## src/rtl/armleocpu_regfile_pkg.sv

```systemverilog
`default_nettype none
// ============================================================================
// Module   : armleocpu_regfile_pkg
// Purpose  : Shared constants and FSM encoding for the register file
//            read sequencer / write front-end.
// Revision : 1.0 - initial release
// ============================================================================
package armleocpu_regfile_pkg;

  localparam int c_DEFAULT_ELEMENTS_W = 5;
  localparam int c_DEFAULT_WIDTH      = 32;
  localparam int c_ZERO_ADDR          = 0;

  typedef enum logic [1:0] {
    IDLE  = 2'd0,
    RD2   = 2'd1,
    CAP2  = 2'd2,
    CLEAR = 2'd3
  } state_t;

endpackage
`default_nettype wire

```

## src/rtl/armleocpu_regfile_ctrl_if.sv

```systemverilog
`default_nettype none
// ============================================================================
// Module   : armleocpu_regfile_ctrl_if
// Purpose  : Read-request / response / write bundle between decode-writeback
//            (master) and the register file controller (slave).
// Revision : 1.0 - initial release
// ============================================================================
interface armleocpu_regfile_ctrl_if
  import armleocpu_regfile_pkg::*;
#(
  parameter int ELEMENTS_W = c_DEFAULT_ELEMENTS_W,
  parameter int WIDTH      = c_DEFAULT_WIDTH
);

  logic                  req_valid;
  logic                  req_ready;
  logic [ELEMENTS_W-1:0] req_rs1;
  logic [ELEMENTS_W-1:0] req_rs2;
  logic                  rsp_valid;
  logic [WIDTH-1:0]      rsp_rs1_data;
  logic [WIDTH-1:0]      rsp_rs2_data;
  logic                  wr_en;
  logic [ELEMENTS_W-1:0] wr_addr;
  logic [WIDTH-1:0]      wr_data;
  logic                  busy;

  modport master (
    output req_valid, req_rs1, req_rs2, wr_en, wr_addr, wr_data,
    input  req_ready, rsp_valid, rsp_rs1_data, rsp_rs2_data, busy
  );

  modport slave (
    input  req_valid, req_rs1, req_rs2, wr_en, wr_addr, wr_data,
    output req_ready, rsp_valid, rsp_rs1_data, rsp_rs2_data, busy
  );

endinterface
`default_nettype wire

```

## src/rtl/armleocpu_regfile_one_lane.sv

```systemverilog
`default_nettype none
// ============================================================================
// Module   : armleocpu_regfile_one_lane
// Purpose  : Register storage lane, one synchronous read port and one write
//            port. A same-cycle read/write to one entry returns the old value.
// Revision : 1.0 - initial release
// ============================================================================
module armleocpu_regfile_one_lane #(
  parameter int ELEMENTS_W = 5,
  parameter int WIDTH      = 32
) (
  input  wire logic                  clk,
  input  wire logic                  rd_en,
  input  wire logic [ELEMENTS_W-1:0] rd_addr,
  output logic      [WIDTH-1:0]      rd_data,
  input  wire logic                  wr_en,
  input  wire logic [ELEMENTS_W-1:0] wr_addr,
  input  wire logic [WIDTH-1:0]      wr_data
);

  logic [WIDTH-1:0] r_mem [0:(1<<ELEMENTS_W)-1];

  // Registered read; sees the contents before any write on the same edge.
  always_ff @(posedge clk) begin
    if (rd_en) begin
      rd_data <= r_mem[rd_addr];
    end
  end

  // Storage write port.
  always_ff @(posedge clk) begin
    if (wr_en) begin
      r_mem[wr_addr] <= wr_data;
    end
  end

endmodule
`default_nettype wire

```

## src/rtl/armleocpu_regfile_ctrl.sv

```systemverilog
`default_nettype none
// ============================================================================
// Module   : armleocpu_regfile_ctrl
// Purpose  : Serialises a two-operand read into two lane reads, forwards
//            writes landing while the request is in flight, hardwires x0.
//            Optional macro ARMLEOCPU_REGFILE_CLEAR_EN zero-fills the lane
//            after reset before accepting requests.
// Revision : 1.0 - initial release
// ============================================================================
module armleocpu_regfile_ctrl
  import armleocpu_regfile_pkg::*;
#(
  parameter int ELEMENTS_W = c_DEFAULT_ELEMENTS_W,
  parameter int WIDTH      = c_DEFAULT_WIDTH
) (
  input  wire logic               clk,
  input  wire logic               rst,
  armleocpu_regfile_ctrl_if.slave bus
);

  localparam logic [ELEMENTS_W-1:0] c_ZERO = ELEMENTS_W'(c_ZERO_ADDR);

  state_t                r_state;
  state_t                w_state_next;
  logic [ELEMENTS_W-1:0] r_rs1;
  logic [ELEMENTS_W-1:0] r_rs2;
  logic                  r_fwd_hit;
  logic [WIDTH-1:0]      r_fwd_data;
  logic [WIDTH-1:0]      r_op1;
  logic [WIDTH-1:0]      r_rsp1;
  logic [WIDTH-1:0]      r_rsp2;
  logic                  r_rsp_valid;

  logic                  w_wr_ext;
  logic                  w_rd_en;
  logic [ELEMENTS_W-1:0] w_rd_addr;
  logic [WIDTH-1:0]      w_rd_data;
  logic                  w_lane_we;
  logic [ELEMENTS_W-1:0] w_lane_waddr;
  logic [WIDTH-1:0]      w_lane_wdata;

`ifdef ARMLEOCPU_REGFILE_CLEAR_EN
  logic [ELEMENTS_W-1:0] r_clr_cnt;
  logic                  w_clr_step;
`endif

  // Writes to x0 are discarded before they reach the lane.
  assign w_wr_ext = bus.wr_en && (bus.wr_addr != c_ZERO);

  // True when the write presented this cycle targets addr.
  function automatic logic wr_hits(
    input logic [ELEMENTS_W-1:0] addr,
    input logic                  wen,
    input logic [ELEMENTS_W-1:0] waddr
  );
    return wen && (waddr == addr) && (addr != c_ZERO);
  endfunction

  // Operand value after folding in this cycle's write; x0 always reads zero.
  function automatic logic [WIDTH-1:0] fwd_operand(
    input logic [ELEMENTS_W-1:0] addr,
    input logic [WIDTH-1:0]      base,
    input logic                  wen,
    input logic [ELEMENTS_W-1:0] waddr,
    input logic [WIDTH-1:0]      wdata
  );
    if (addr == c_ZERO) begin
      return '0;
    end
    if (wr_hits(addr, wen, waddr)) begin
      return wdata;
    end
    return base;
  endfunction

  // FSM state register.
  always_ff @(posedge clk or posedge rst) begin
    if (rst) begin
`ifdef ARMLEOCPU_REGFILE_CLEAR_EN
      r_state <= CLEAR;
`else
      r_state <= IDLE;
`endif
    end else begin
      r_state <= w_state_next;
    end
  end

  // Next state and lane port muxing; external writes own the write port
  // except for clear-fill cycles.
  always_comb begin
    w_state_next = r_state;
    w_rd_en      = 1'b0;
    w_rd_addr    = r_rs2;
    w_lane_we    = w_wr_ext;
    w_lane_waddr = bus.wr_addr;
    w_lane_wdata = bus.wr_data;
`ifdef ARMLEOCPU_REGFILE_CLEAR_EN
    w_clr_step   = 1'b0;
`endif
    case (r_state)
      IDLE: begin
        if (bus.req_valid) begin
          w_rd_en      = 1'b1;
          w_rd_addr    = bus.req_rs1;
          w_state_next = RD2;
        end
      end
      RD2: begin
        w_rd_en      = 1'b1;
        w_rd_addr    = r_rs2;
        w_state_next = CAP2;
      end
      CAP2: begin
        w_state_next = IDLE;
      end
`ifdef ARMLEOCPU_REGFILE_CLEAR_EN
      CLEAR: begin
        if (!w_wr_ext) begin
          w_lane_we    = 1'b1;
          w_lane_waddr = r_clr_cnt;
          w_lane_wdata = '0;
          w_clr_step   = 1'b1;
          if (r_clr_cnt == {ELEMENTS_W{1'b1}}) begin
            w_state_next = IDLE;
          end
        end
      end
`endif
      default: begin
        w_state_next = IDLE;
      end
    endcase
  end

`ifdef ARMLEOCPU_REGFILE_CLEAR_EN
  // Clear-fill address; holds while an external write owns the lane.
  always_ff @(posedge clk or posedge rst) begin
    if (rst) begin
      r_clr_cnt <= '0;
    end else if (w_clr_step) begin
      r_clr_cnt <= r_clr_cnt + ELEMENTS_W'(1);
    end
  end
`endif

  // Operand capture with forwarding. r_fwd_* remembers a write that hit the
  // address being read on the same edge, since the lane returns stale data.
  always_ff @(posedge clk or posedge rst) begin
    if (rst) begin
      r_rs1       <= '0;
      r_rs2       <= '0;
      r_fwd_hit   <= 1'b0;
      r_fwd_data  <= '0;
      r_op1       <= '0;
      r_rsp1      <= '0;
      r_rsp2      <= '0;
      r_rsp_valid <= 1'b0;
    end else begin
      r_rsp_valid <= 1'b0;
      case (r_state)
        IDLE: begin
          if (bus.req_valid) begin
            r_rs1      <= bus.req_rs1;
            r_rs2      <= bus.req_rs2;
            r_fwd_hit  <= wr_hits(bus.req_rs1, bus.wr_en, bus.wr_addr);
            r_fwd_data <= bus.wr_data;
          end
        end
        RD2: begin
          r_op1      <= fwd_operand(r_rs1, r_fwd_hit ? r_fwd_data : w_rd_data,
                                    bus.wr_en, bus.wr_addr, bus.wr_data);
          r_fwd_hit  <= wr_hits(r_rs2, bus.wr_en, bus.wr_addr);
          r_fwd_data <= bus.wr_data;
        end
        CAP2: begin
          r_rsp1      <= fwd_operand(r_rs1, r_op1,
                                     bus.wr_en, bus.wr_addr, bus.wr_data);
          r_rsp2      <= fwd_operand(r_rs2, r_fwd_hit ? r_fwd_data : w_rd_data,
                                     bus.wr_en, bus.wr_addr, bus.wr_data);
          r_rsp_valid <= 1'b1;
        end
        default: begin
        end
      endcase
    end
  end

  assign bus.req_ready    = (r_state == IDLE);
  assign bus.busy         = (r_state != IDLE);
  assign bus.rsp_valid    = r_rsp_valid;
  assign bus.rsp_rs1_data = r_rsp1;
  assign bus.rsp_rs2_data = r_rsp2;

  armleocpu_regfile_one_lane #(
    .ELEMENTS_W (ELEMENTS_W),
    .WIDTH      (WIDTH)
  ) u_lane (
    .clk     (clk),
    .rd_en   (w_rd_en),
    .rd_addr (w_rd_addr),
    .rd_data (w_rd_data),
    .wr_en   (w_lane_we),
    .wr_addr (w_lane_waddr),
    .wr_data (w_lane_wdata)
  );

endmodule
`default_nettype wire

```

## src/flat_wrapper.sv

```systemverilog
// flat-port wrapper written by rule: the top's interface ports become plain ports
module armleocpu_regfile_ctrl_flat import armleocpu_regfile_pkg::*;
#(
  parameter int ELEMENTS_W = c_DEFAULT_ELEMENTS_W,
  parameter int WIDTH      = c_DEFAULT_WIDTH
)
  (clk, rst, bus_req_valid, bus_req_rs1, bus_req_rs2, bus_wr_en, bus_wr_addr, bus_wr_data, bus_req_ready, bus_rsp_valid, bus_rsp_rs1_data, bus_rsp_rs2_data, bus_busy);
  armleocpu_regfile_ctrl_if #(.ELEMENTS_W(ELEMENTS_W), .WIDTH(WIDTH)) bus_i ();
  input  wire logic clk;
  input  wire logic rst;
  input wire logic [$bits(bus_i.req_valid)-1:0] bus_req_valid;
  input wire logic [$bits(bus_i.req_rs1)-1:0] bus_req_rs1;
  input wire logic [$bits(bus_i.req_rs2)-1:0] bus_req_rs2;
  input wire logic [$bits(bus_i.wr_en)-1:0] bus_wr_en;
  input wire logic [$bits(bus_i.wr_addr)-1:0] bus_wr_addr;
  input wire logic [$bits(bus_i.wr_data)-1:0] bus_wr_data;
  output wire logic [$bits(bus_i.req_ready)-1:0] bus_req_ready;
  output wire logic [$bits(bus_i.rsp_valid)-1:0] bus_rsp_valid;
  output wire logic [$bits(bus_i.rsp_rs1_data)-1:0] bus_rsp_rs1_data;
  output wire logic [$bits(bus_i.rsp_rs2_data)-1:0] bus_rsp_rs2_data;
  output wire logic [$bits(bus_i.busy)-1:0] bus_busy;
  assign bus_i.req_valid = bus_req_valid;
  assign bus_i.req_rs1 = bus_req_rs1;
  assign bus_i.req_rs2 = bus_req_rs2;
  assign bus_i.wr_en = bus_wr_en;
  assign bus_i.wr_addr = bus_wr_addr;
  assign bus_i.wr_data = bus_wr_data;
  assign bus_req_ready = bus_i.req_ready;
  assign bus_rsp_valid = bus_i.rsp_valid;
  assign bus_rsp_rs1_data = bus_i.rsp_rs1_data;
  assign bus_rsp_rs2_data = bus_i.rsp_rs2_data;
  assign bus_busy = bus_i.busy;
  armleocpu_regfile_ctrl #(.ELEMENTS_W(ELEMENTS_W), .WIDTH(WIDTH)) u_core (.clk(clk), .rst(rst), .bus(bus_i));
endmodule
```

## config.mk

```make
export PLATFORM = ihp-sg13g2
export DESIGN_NAME = armleocpu_regfile_ctrl_flat
export DESIGN_NICKNAME = d
export VERILOG_FILES = /design/src/rtl/armleocpu_regfile_pkg.sv /design/src/rtl/armleocpu_regfile_ctrl_if.sv /design/src/rtl/armleocpu_regfile_one_lane.sv /design/src/rtl/armleocpu_regfile_ctrl.sv /design/src/flat_wrapper.sv
export SDC_FILE = /design/constraint.sdc
export NUM_CORES = 1
export LEC_CHECK = 0
export BUFFER_PORTS_ARGS = -buffer_cell sg13g2_buf_2
export CORE_AREA = 20 20 450 453
export CTS_CLUSTER_SIZE = 6
export DETAILED_ROUTE_END_ITERATION = 10
export DIE_AREA = 0 0 470 473
export PLACE_DENSITY = 0.81
export SLEW_MARGIN = 40
export SYNTH_ARGS = -nofsm -noshare
export SYNTH_HDL_FRONTEND = slang
export SYNTH_SLANG_ARGS = --single-unit
```

## constraint.sdc

```tcl
create_clock -name clk -period 2.8 [get_ports clk]
set_input_delay 0.28 -clock clk [delete_from_list [all_inputs] [get_ports clk]]
set_output_delay 0.28 -clock clk [all_outputs]
set_load 0.02 [all_outputs]
```

# After elaboration in Yosys (flattened, before gate mapping)

Memories as Yosys holds them, arrays and structs flattened. A register that Yosys moved wholly into a read port is not among the register bits.
Cells that the tools add are included.

Register bits: 142
Bits in writable memories: 1024
Input port bits: 51
Word-level logic and storage cells: 71
Memories: 1

Equality and inequality tests: 6
Muxes and demuxes: 37
Reductions and logical operators: 18

Memory list:

| name                | words | width | read ports | clocked after memory_dff | wr ports | line                             | source |
|---|---|---|---|---|---|---|---|
| u_core.u_lane.r_mem | 32    | 32    | 1          | 1                        | 1        | armleocpu_regfile_one_lane.sv:21 | `logic [WIDTH-1:0] r_mem [0:(1<<ELEMENTS_W)-1];` |

Operator list:

| cell                 | count |
|---|---|
| $mux W32             | 12 |
| $pmux W32 S2         | 1 |
| $reduce_bool A5 Y1   | 4 |
| $mux W1              | 18 |
| $eq A5 B5 Y1         | 3 |
| $logic_not A5 Y1     | 2 |
| $mux W5              | 2 |
| $logic_and A1 B1 Y1  | 7 |
| $pmux W1 S2          | 2 |
| $pmux W2 S2          | 1 |
| $reduce_and A2 Y1    | 2 |
| $reduce_bool A2 Y1   | 2 |
| $eq A2 B1 Y1 const B | 1 |
| $eq A2 B2 Y1 const B | 1 |
| $logic_not A2 Y1     | 1 |
| $mux W2              | 1 |
| $ne A2 B2 Y1 const B | 1 |

# Longest topological paths before layout

Gate-level depths: netlist of the first run.

Depth after elaboration: 8
Depth in mapped cells: 16
Gate-level depth less buffers: 10

# Modules after synthesis

A second synthesis of the first run with hierarchy kept.

Cells, all modules: 4238
Area total of the unflattened synthesis: 105808.1 um^2

Modules (own cells, without submodules):

| module                     | instances | cells each | area each (um^2) |
|---|---|---|---|
| armleocpu_regfile_one_lane | 1         | 3520       | 92559.3 |
| armleocpu_regfile_ctrl     | 1         | 718        | 13248.7 |

# Worst setup path before layout of the first run

Ideal clock, no wire load.

Path type: reg-to-reg
Start point: reg u_core.r_state[1]
End point: reg u_core.u_lane.rd_data[21] (read register of u_core.u_lane.r_mem)
Arrival: 1.459 ns
Required time: 2.666 ns
Slack: 1.207 ns
Stages on the path, launching flop included: 15
Clock period less this slack: 1.593 ns
Cells stage by stage: dfrbpq_1 buf_8 or2_1 buf_8 inv_8 buf_16 a21oi_2 buf_8 nor2_2 buf_8 buf_8 buf_4 mux4_1 a221oi_1 a221oi_1

Word-level cells in the longest chain between the ends: 2
Elaborated cells between the ends (all ways): 4
Classes of those cells: eq/ne (1); mux (2); reduce/logical (1)

RTL lines:

| item                                   | line                             | source |
|---|---|---|
| from (decl)                            | armleocpu_regfile_ctrl.sv:23     | `state_t r_state;` |
| from (signal assigned)                 | armleocpu_regfile_ctrl.sv:85     | `r_state <= w_state_next;` |
| $logic_not A2 Y1 *                     | -                                |  |
| named net bus_req_ready                | flat_wrapper.sv:17               | `output wire logic [$bits(bus_i.req_ready)-1:0] bus_req_ready;` |
| $pmux W1 S2 or $mux W5 (tied branches) | armleocpu_regfile_ctrl.sv:101    | `case (r_state)` |
| to (decl)                              | armleocpu_regfile_one_lane.sv:15 | `output logic [WIDTH-1:0] rd_data,` |

The timed path passes the listed nets; every way through them passes the cells marked *.
A chain may end at the register's enable or synchronous reset.

# Final worst setup path of the first run

Start point: reg u_core.r_state[1]
End point: reg u_core.u_lane.rd_data[1] (read register of u_core.u_lane.r_mem)

Word-level cells in the longest chain between the ends: 2
Elaborated cells between the ends (all ways): 4
Classes of those cells: eq/ne (1); mux (2); reduce/logical (1)

RTL lines:

| item                                             | line |
|---|---|
| $eq A2 B1 Y1 or $logic_not A2 Y1 (tied branches) | armleocpu_regfile_ctrl.sv:101 |
| $pmux W1 S2 or $mux W5 (tied branches)           | armleocpu_regfile_ctrl.sv:101 |

Several ways; a longest one is shown, not always the timed one.

==> results of run 1 <==
## state kept, by name (all words and copies together), names as in the netlist
name	count
u_core.r_rs1	5
u_core.bus.rsp_rs2_data	32
u_core.u_lane.rd_data	32
u_core.r_state	2
u_core.bus.rsp_rs1_data	32
u_core.u_lane.r_mem	992
u_core.r_fwd_data	32
u_core.r_op1	32
u_core.bus.rsp_valid	1
u_core.r_fwd_hit	1
u_core.r_rs2	5
## worst paths after layout
| kind | from | to | cells past startpoint |
|---|---|---|---|
| min in group asynchronous | rst | u_core.bus.rsp_rs2_data[0]$_DFFE_PP0P_ | 2 |
| worst min register to register | u_core.bus.rsp_rs1_data[26]$_DFFE_PP0P_ | u_core.bus.rsp_rs1_data[26]$_DFFE_PP0P_ | 2 |
| worst max register to register | u_core.r_state[1]$_DFFE_PP0P_ | u_core.u_lane.rd_data[1]$_DFFE_PP_ | 12 |
| worst min-delay path | bus_wr_data[15] | u_core.bus.rsp_rs2_data[15]$_DFFE_PP0P_ | 3 |
| max in group asynchronous | rst | u_core.bus.rsp_rs2_data[9]$_DFFE_PP0P_ | 5 |
| worst max-delay path | u_core.r_state[1]$_DFFE_PP0P_ | u_core.u_lane.rd_data[1]$_DFFE_PP_ | 12 |
## synthesized netlist by cell type, drive strengths merged, types with 19 or more instances
library cell  number  area [um^2]
a21o              23          292
a21oi            153         1400
a221oi            85         1230
a22oi             93         1010
and2              52          472
buf              500         5760
dfrbpq          1166        57100
inv              103          581
mux2            1121        20300
mux4              86         3280
nand2            338         2470
nand2b            72          653
nand3            115         1040
nand4             23          250
nor2             117          867
nor2b             41          372
nor3              50          461
nor4              19          218
o21ai            295         2680
## power groups by stage
stage               Combinational (mW)  Sequential [mW]  Clock [mW]
floorplan                         6.39             28.7           0
detailed placement                8.59             29.1           0
finish                            8.92             29.1        18.5
global route                      9.53             29.3        19.0
CTS                               8.73             29.0        18.4
global placement                  8.42             29.0           0
## per-stage QoR
stage,power [mW],instances
detailed placement,37.7,5791
global placement,37.4,5791
global route,57.8,6046
finish,56.5,6046
floorplan,35.0,5505
CTS,56.1,6046
## logic make-up (layout without fill, tap and decap cells)
| family | count (synthesis) | after routing |
|---|---|---|
| xor+xnor | 15 | 15 |
| flops | 1166 | 1166 |
| mux | 1207 | 1207 |
| other cells | 1 | 1024 |
| buf+inv | 603 | 1144 |
| simple gates | 841 | 841 |
| compound gates | 649 | 649 |
## worst max-delay path, delay by kind of cell, from the launching register on
kind            cells  cell delay (ns)
compound gates      4             0.72
buf+inv             4             0.78
flops               1             0.20
simple gates        4             0.69
## final cells by class
class,instances,area (um^2)
repair buffers,793,6660
tie cells,1024,7430
fillers,7878,63100
inverters,103,582
multi-input cells,2712,37400
clock inverters,1,10.9
clock buffers,247,11200
flip-flops and latches,1166,57100
## routing by layer
layer / vias to the layer above / part of all wire, % / track usage [%]
Metal1: 19000 / - / -
Metal2: 19500 / 50 / 32.8
Metal3: 1804 / 43 / 21.0
Metal4: 33 / 6.5 / 1.12
Metal5: - / 0.29 / 0.0984
## what timing repair did
action | 4_1_cts | 5_1_grt
hold buffers | 7 | 0
hold endpoints to repair | 7 | 0
endpoints found under the setup margin | 0 | 0
==> summary.md, run 1 <==
| Metric | Value |
|---|---|
| Aggregate routed wire length | `237000 um` |
| Drt initial violations | `2841` |
| Min Hold Slack | `0.108 ns` |
| Max-fanout violation count | `1` |
| Global-route wire length before repair | `339000 um` |
| Drt wl/cell | `39.2 um` |
| Sink Count | `1166` |
| Core area | `183000 um^2` |
| ANT nets after route | `0` |
| Sw Ratio | `21.3%` |
| Total Routing Usage GR | `13.4%` |
| Vias in the first global route | `40000` |
| Top FF cell, synth | `dfrbpq_1` |
| Fin. max-slew vios | `0` |
| Post-Place Worst Slack | `0.392 ns` |
| Hold Path Class | `in -> reg` |
| Area share of and/or/nand/nor cells after synthesis | `6.90%` |
| Reg2reg setup slack | `0.26 ns` |
| Combinational cell fraction of total power | `15.8%` |
| Tmin final | `2.54 ns` |
| Initial antenna violation count | `0` |
| Post-DR vias/cell | `6.66` |
| Clock group share of total power | `32.7%` |
| Num CTS Buffers | `244` |
| Via count | `40300` |
| Hpwl dp | `175000 um` |
| Initial core utilization | `55.0%` |
| Worst-case vdd ir drop | `0.00964 V` |
| Clk slew on worst S/H paths | `0.02 ns` |
| P_leak | `4920 nW` |
| Mapped Avg Cell Area | `22.5 um^2` |
| Site Rows | `113` |
| Cell Pwr Density | `469 nW/um^2` |
| Final Util | `65.6%` |
| Setup Buffers After CTS | `0` |
| Die Width | `470 um` |
| Startpoint Class | `register` |
| Metal3 Routed Length | `103000 um` |
| Max Fanout on Critical Path | `7` |
| Reg power frac | `51.5%` |
| Routability congestion estimate | `0.508` |
| CP endpoint kind | `register` |
| CP Data Arrival Time | `2.81 ns` |
| Worst Skew | `0.0146 ns` |
| CTS Buffer Depth | `4` |
| Cell variety after synth | `39` |
| YS warnings | `2` |
| Synth-to-layout area growth | `19.4%` |
| Slowest Stage Delay on Critical Path | `0.30 ns` |
| N_taps | `0` |
| CTS tree | `done` |
| Layout cell share with drive strength beyond 1 | `8.63%` |
| H-tree levels | `5` |
| Fraction of the cycle the final worst path needs | `90.9%` |
| Crit path cell chain | `or2_1 > inv_8 > buf_1 > nand2_1 > a221oi_1 > buf_2 > buf_1 > a21o_1 > a22oi_1 > a21oi_1 > nor4_1 > nor4_1` |
| 1st-pass router iterations | `5` |
| Compound-gate portion of the synthesized area | `6.56%` |
| Max stage delay cell, worst path | `buf_1` |
| Synth Instances | `4482` |
| IO Count | `118` |
| Status | `finished with violations` |
| DP Area | `109000 um^2` |
| Most common cell after layout, fill and taps aside | `dfrbpq_1` |
| Total negative setup slack | `0 ns` |
| Die area | `222000 um^2` |
| Critical setup path kind | `reg -> reg` |
| Global route overflow | `0` |
| Sequential cell area fraction in the yosys report | `56.6%` |
| Diodes inserted | `0` |
| Crit path required time | `3.07 ns` |
| Final instance area | `120000 um^2` |
| Nets | `6095` |
| Slew @ Worst Pin | `0.883 ns` |
| Post-CTS sizing | `0` |
| Largest net degree at the start of global routing | `17` |
| Number of remaining DRC errors | `0` |
| Finish-stage setup viols | `0` |
| Mux cell area share after synthesis | `23.4%` |
| RSZ-0062 raised after global routing | `false` |
| FMAX | `0.393 GHz` |
| Failing checks | `max-fanout violations` |
| WL Metal4 | `15400 um` |
| Port-buffer cells | `117` |
| Most frequent cells in the layout | `1166 x dfrbpq_1, 1121 x mux2_1, 1024 x tiehi, 532 x buf_1, 332 x nand2_1` |
| XOR/XNOR Fraction of Synth Area | `0.216%` |
| Die span in y | `473 um` |
| Max-Cap Viols | `0` |
| Final Hold Viols | `0` |
| Worst skew pair latency | `0.42 ns` |
| Metal2 WL | `118000 um` |
| Post-layout worst setup margin | `0.256 ns` |
| Root buffer cell | `buf_16` |
| #FFs+latches synth | `1166` |
| Int Pwr | `44.5 mW` |
| Switch Pwr | `12.0 mW` |
| Synthesized area | `101000 um^2` |
| Slew headroom | `64.8%` |
| Largest family of logic cells by synthesized area | `multiplexers` |
(Power assumes the default switching activity.)
==> inputs of run 2 (changes only) <==
--- a/config.mk
+++ b/config.mk
@@ -6,10 +6,10 @@
 export NUM_CORES = 1
 export LEC_CHECK = 0
 export BUFFER_PORTS_ARGS = -buffer_cell sg13g2_buf_2
-export CORE_AREA = 20 20 450 453
+export CORE_AREA = 18 18 448 451
 export CTS_CLUSTER_SIZE = 6
 export DETAILED_ROUTE_END_ITERATION = 10
-export DIE_AREA = 0 0 470 473
+export DIE_AREA = 0 0 466 469
 export PLACE_DENSITY = 0.81
 export SLEW_MARGIN = 40
 export SYNTH_ARGS = -nofsm -noshare
==> summary.md, run 2 (synthesis results as in run 1) <==
| Metric | Value |
|---|---|
| Num CTS Buffers | `244 (unchanged)` |
| Failing checks | `max-fanout violations` |
| Slew @ Worst Pin | `1.24 ns (+0.359 ns)` |
| WHS Path Cells | `2 (-1)` |
| Max-fanout violation count | `1 (unchanged)` |
| Routability congestion estimate | `0.487 (-4.2%)` |
| H-tree levels | `5 (unchanged)` |
| Sink Count | `1166 (unchanged)` |
| Total Routing Usage GR | `13.6% (+0.20 points)` |
| Startpoint Class | `register` |
| Max-Cap Viols | `0 (unchanged)` |
| CTS tree | `done` |
| Final Util | `65.3% (-0.35 points)` |
| Register area | `57100 um^2 (unchanged)` |
| Initial antenna violation count | `0 (unchanged)` |
| Die span in y | `469 um (-0.85%)` |
| CP endpoint kind | `register` |
| IO Count | `118 (unchanged)` |
| Vias in the first global route | `40300 (+0.79%)` |
| 1st-pass router iterations | `5 (unchanged)` |
| Root buffer cell | `buf_16` |
| Min Hold Slack | `0.0839 ns (-0.0243 ns)` |
| Via count | `40100 (-0.37%)` |
| Status | `finished with violations` |
| Die area | `219000 um^2 (-1.7%)` |
| Hold endpoint | `u_core.u_lane.r_mem[11][9]$_DFFE_PP_` |
| Total negative setup slack | `0 ns (unchanged)` |
| Port-buffer cells | `117 (unchanged)` |
| Hold Path Class | `in -> reg` |
| Number of remaining DRC errors | `0 (unchanged)` |
| Most common cell after layout, fill and taps aside | `dfrbpq_1` |
| Initial core utilization | `54.5% (-0.48 points)` |
| R2R cell count | `12 (unchanged)` |
| Hpwl dp | `174000 um (-0.64%)` |
| Total power | `56.4 mW (-0.15%)` |
| ANT nets after route | `0 (unchanged)` |
| Site Rows | `114 (+0.88%)` |
| N_taps | `0 (unchanged)` |
| Crit path cell chain | `or2_1 > inv_8 > buf_1 > nand2_1 > nand2_2 > buf_8 > buf_1 > nand2_1 > o21ai_1 > nor3_1 > nor4_1 > nor4_1` |
| Worst-case vdd ir drop | `0.0102 V (+5.5%)` |
| Post-DR vias/cell | `6.60 (-0.81%)` |
| P_leak | `5020 nW (+1.9%)` |
| Final Hold Viols | `0 (unchanged)` |
| Fraction of the cycle the final worst path needs | `91.9% (+1.0 points)` |
| RSZ-0062 raised after global routing | `false` |
| Layout cell share with drive strength beyond 1 | `8.98% (+0.34 points)` |
| FMAX | `0.389 GHz (-1.1%)` |
| Critical setup path kind | `reg -> reg` |
| Slowest Stage Delay on Critical Path | `0.28 ns (-0.02 ns)` |
| Global route overflow | `0 (unchanged)` |
| Worst skew pair latency | `0.42 ns (about the same)` |
| Footprint of the multi-input gates | `37400 um^2 (unchanged)` |
| Drt initial violations | `2930 (+3.1%)` |
| Reg-to-reg endpoint | `u_core.u_lane.rd_data[3]$_DFFE_PP_` |
| Max Fanout on Critical Path | `8 (+1)` |
| Die Width | `466 um (-0.85%)` |
| Max stage delay cell, worst path | `nor4_1` |
| Slew headroom | `50.5% (-14 points)` |
| Core area | `185000 um^2 (+0.89%)` |
| Global-route wire length before repair | `340000 um (+0.16%)` |
| Clk slew on worst S/H paths | `0.02 ns (about the same)` |
| Largest Register | `u_core.u_lane.r_mem` |
| CP Data Arrival Time | `2.86 ns (+0.05 ns)` |
| Nets | `6120 (+0.41%)` |
| Worst Skew | `0.0155 ns (+0.000827 ns)` |
| Critical R2R Launch | `u_core.r_state[1]$_DFFE_PP0P_` |
| Fin. max-slew vios | `0 (unchanged)` |
| Synth-to-layout area growth | `19.8%` |
| Max FFs per register | `992 (unchanged)` |
| CTS Buffer Depth | `4 (unchanged)` |
| Most frequent cells in the layout | `1166 x dfrbpq_1, 1121 x mux2_1, 1024 x tiehi, 535 x buf_1, 332 x nand2_1` |
| Fill count | `7933 (+0.70%)` |
| Finish-stage setup viols | `0 (unchanged)` |
| Crit path required time | `3.08 ns (about the same)` |
| Tmin final | `2.57 ns (+0.0285 ns)` |
| Cell Pwr Density | `467 nW/um^2 (-0.50%)` |
| Min-Delay Startpoint | `bus_wr_data[9]` |
| Drt wl/cell | `39.0 um (-0.68%)` |
| Largest net degree at the start of global routing | `17 (unchanged)` |
| Aggregate routed wire length | `237000 um (-0.23%)` |
| Reg2reg setup slack | `0.23 ns (-0.03 ns)` |
[run 2: cell types whose count changed in the layout (fill, tap and decap cells not counted)]
cell / before / now
dlygate4sd3_1: 7 / 6
buf_8: 21 / 31
buf_2: 219 / 224
buf_1: 532 / 535
antennanp: 0 / 2
buf_4: 14 / 22
[run 2: area by class of cell]
cell class | count | share of cell area [%]
Timing Repair Buffer | 818 | 5.85
Sequential cell | 1166 | 47.3
Clock inverter | 1 | 0.00901
Tie cell | 1024 | 6.15
Multi-Input combinational cell | 2712 | 31.0
Antenna cell | 2 | 0.00901
Inverter | 103 | 0.482
Clock buffer | 247 | 9.27
[run 2: critical path: cells and delay by family, from the launching register on]
kind / cells / cell delay (ns)
buf+inv: 4 / 0.61
compound gates: 1 / 0.15
flops: 1 / 0.20
simple gates: 7 / 1.45
[run 2: stage by stage]
step	std cells	setup WS [ns]	instance area, um^2
floorplan	5505	1.07	108000
detailed placement	5817	0.319	110000
CTS	6071	0.313	121000
global route	6071	0.141	121000
finish	6073	0.227	121000
global placement	5817	0.313	110000
[run 2: where the power goes]
| group | switching [mW] | internal (mW) |
|---|---|---|
| Clock | 5.67 | 12.8 |
| Combinational | 4.71 | 4.18 |
| Sequential | 1.51 | 27.5 |
| Total | 11.9 | 44.5 |
[run 2: worst max-delay path by stage]
stage	slack, ns	start	end	cells after the start
finish	0.23	u_core.r_state[1]$_DFFE_PP0P_	u_core.u_lane.rd_data[3]$_DFFE_PP_	12
global route	0.14	u_core.r_state[1]$_DFFE_PP0P_	u_core.u_lane.rd_data[24]$_DFFE_PP_	12
CTS	0.31	u_core.r_state[1]$_DFFE_PP0P_	u_core.u_lane.rd_data[3]$_DFFE_PP_	12
detailed placement	0.32	bus_wr_addr[3]	u_core.u_lane.r_mem[26][28]$_DFFE_PP_	7
global placement	0.31	bus_wr_addr[3]	u_core.u_lane.r_mem[26][22]$_DFFE_PP_	7
floorplan	1.07	rst	u_core.bus.rsp_rs1_data[0]$_DFFE_PP0P_	1
[run 2: metal layers]
metal   GRT usage, %  routed length (um)  vias to the layer above  share of wire, %
Metal3          22.3              106000                     1732                45
Metal5        0.0946                 899                        -              0.38
Metal4          1.07               14900                       74               6.3
Metal1             -                   -                    19000                 -
Metal2          31.9              114000                    19300                48
[run 2: repair_timing]
item                       4_1_cts  5_1_grt
setup buffers                    0        0
hold endpoints to repair         6        0
resized for setup                0        0
hold buffers                     6        0
setup endpoints to repair        0        0
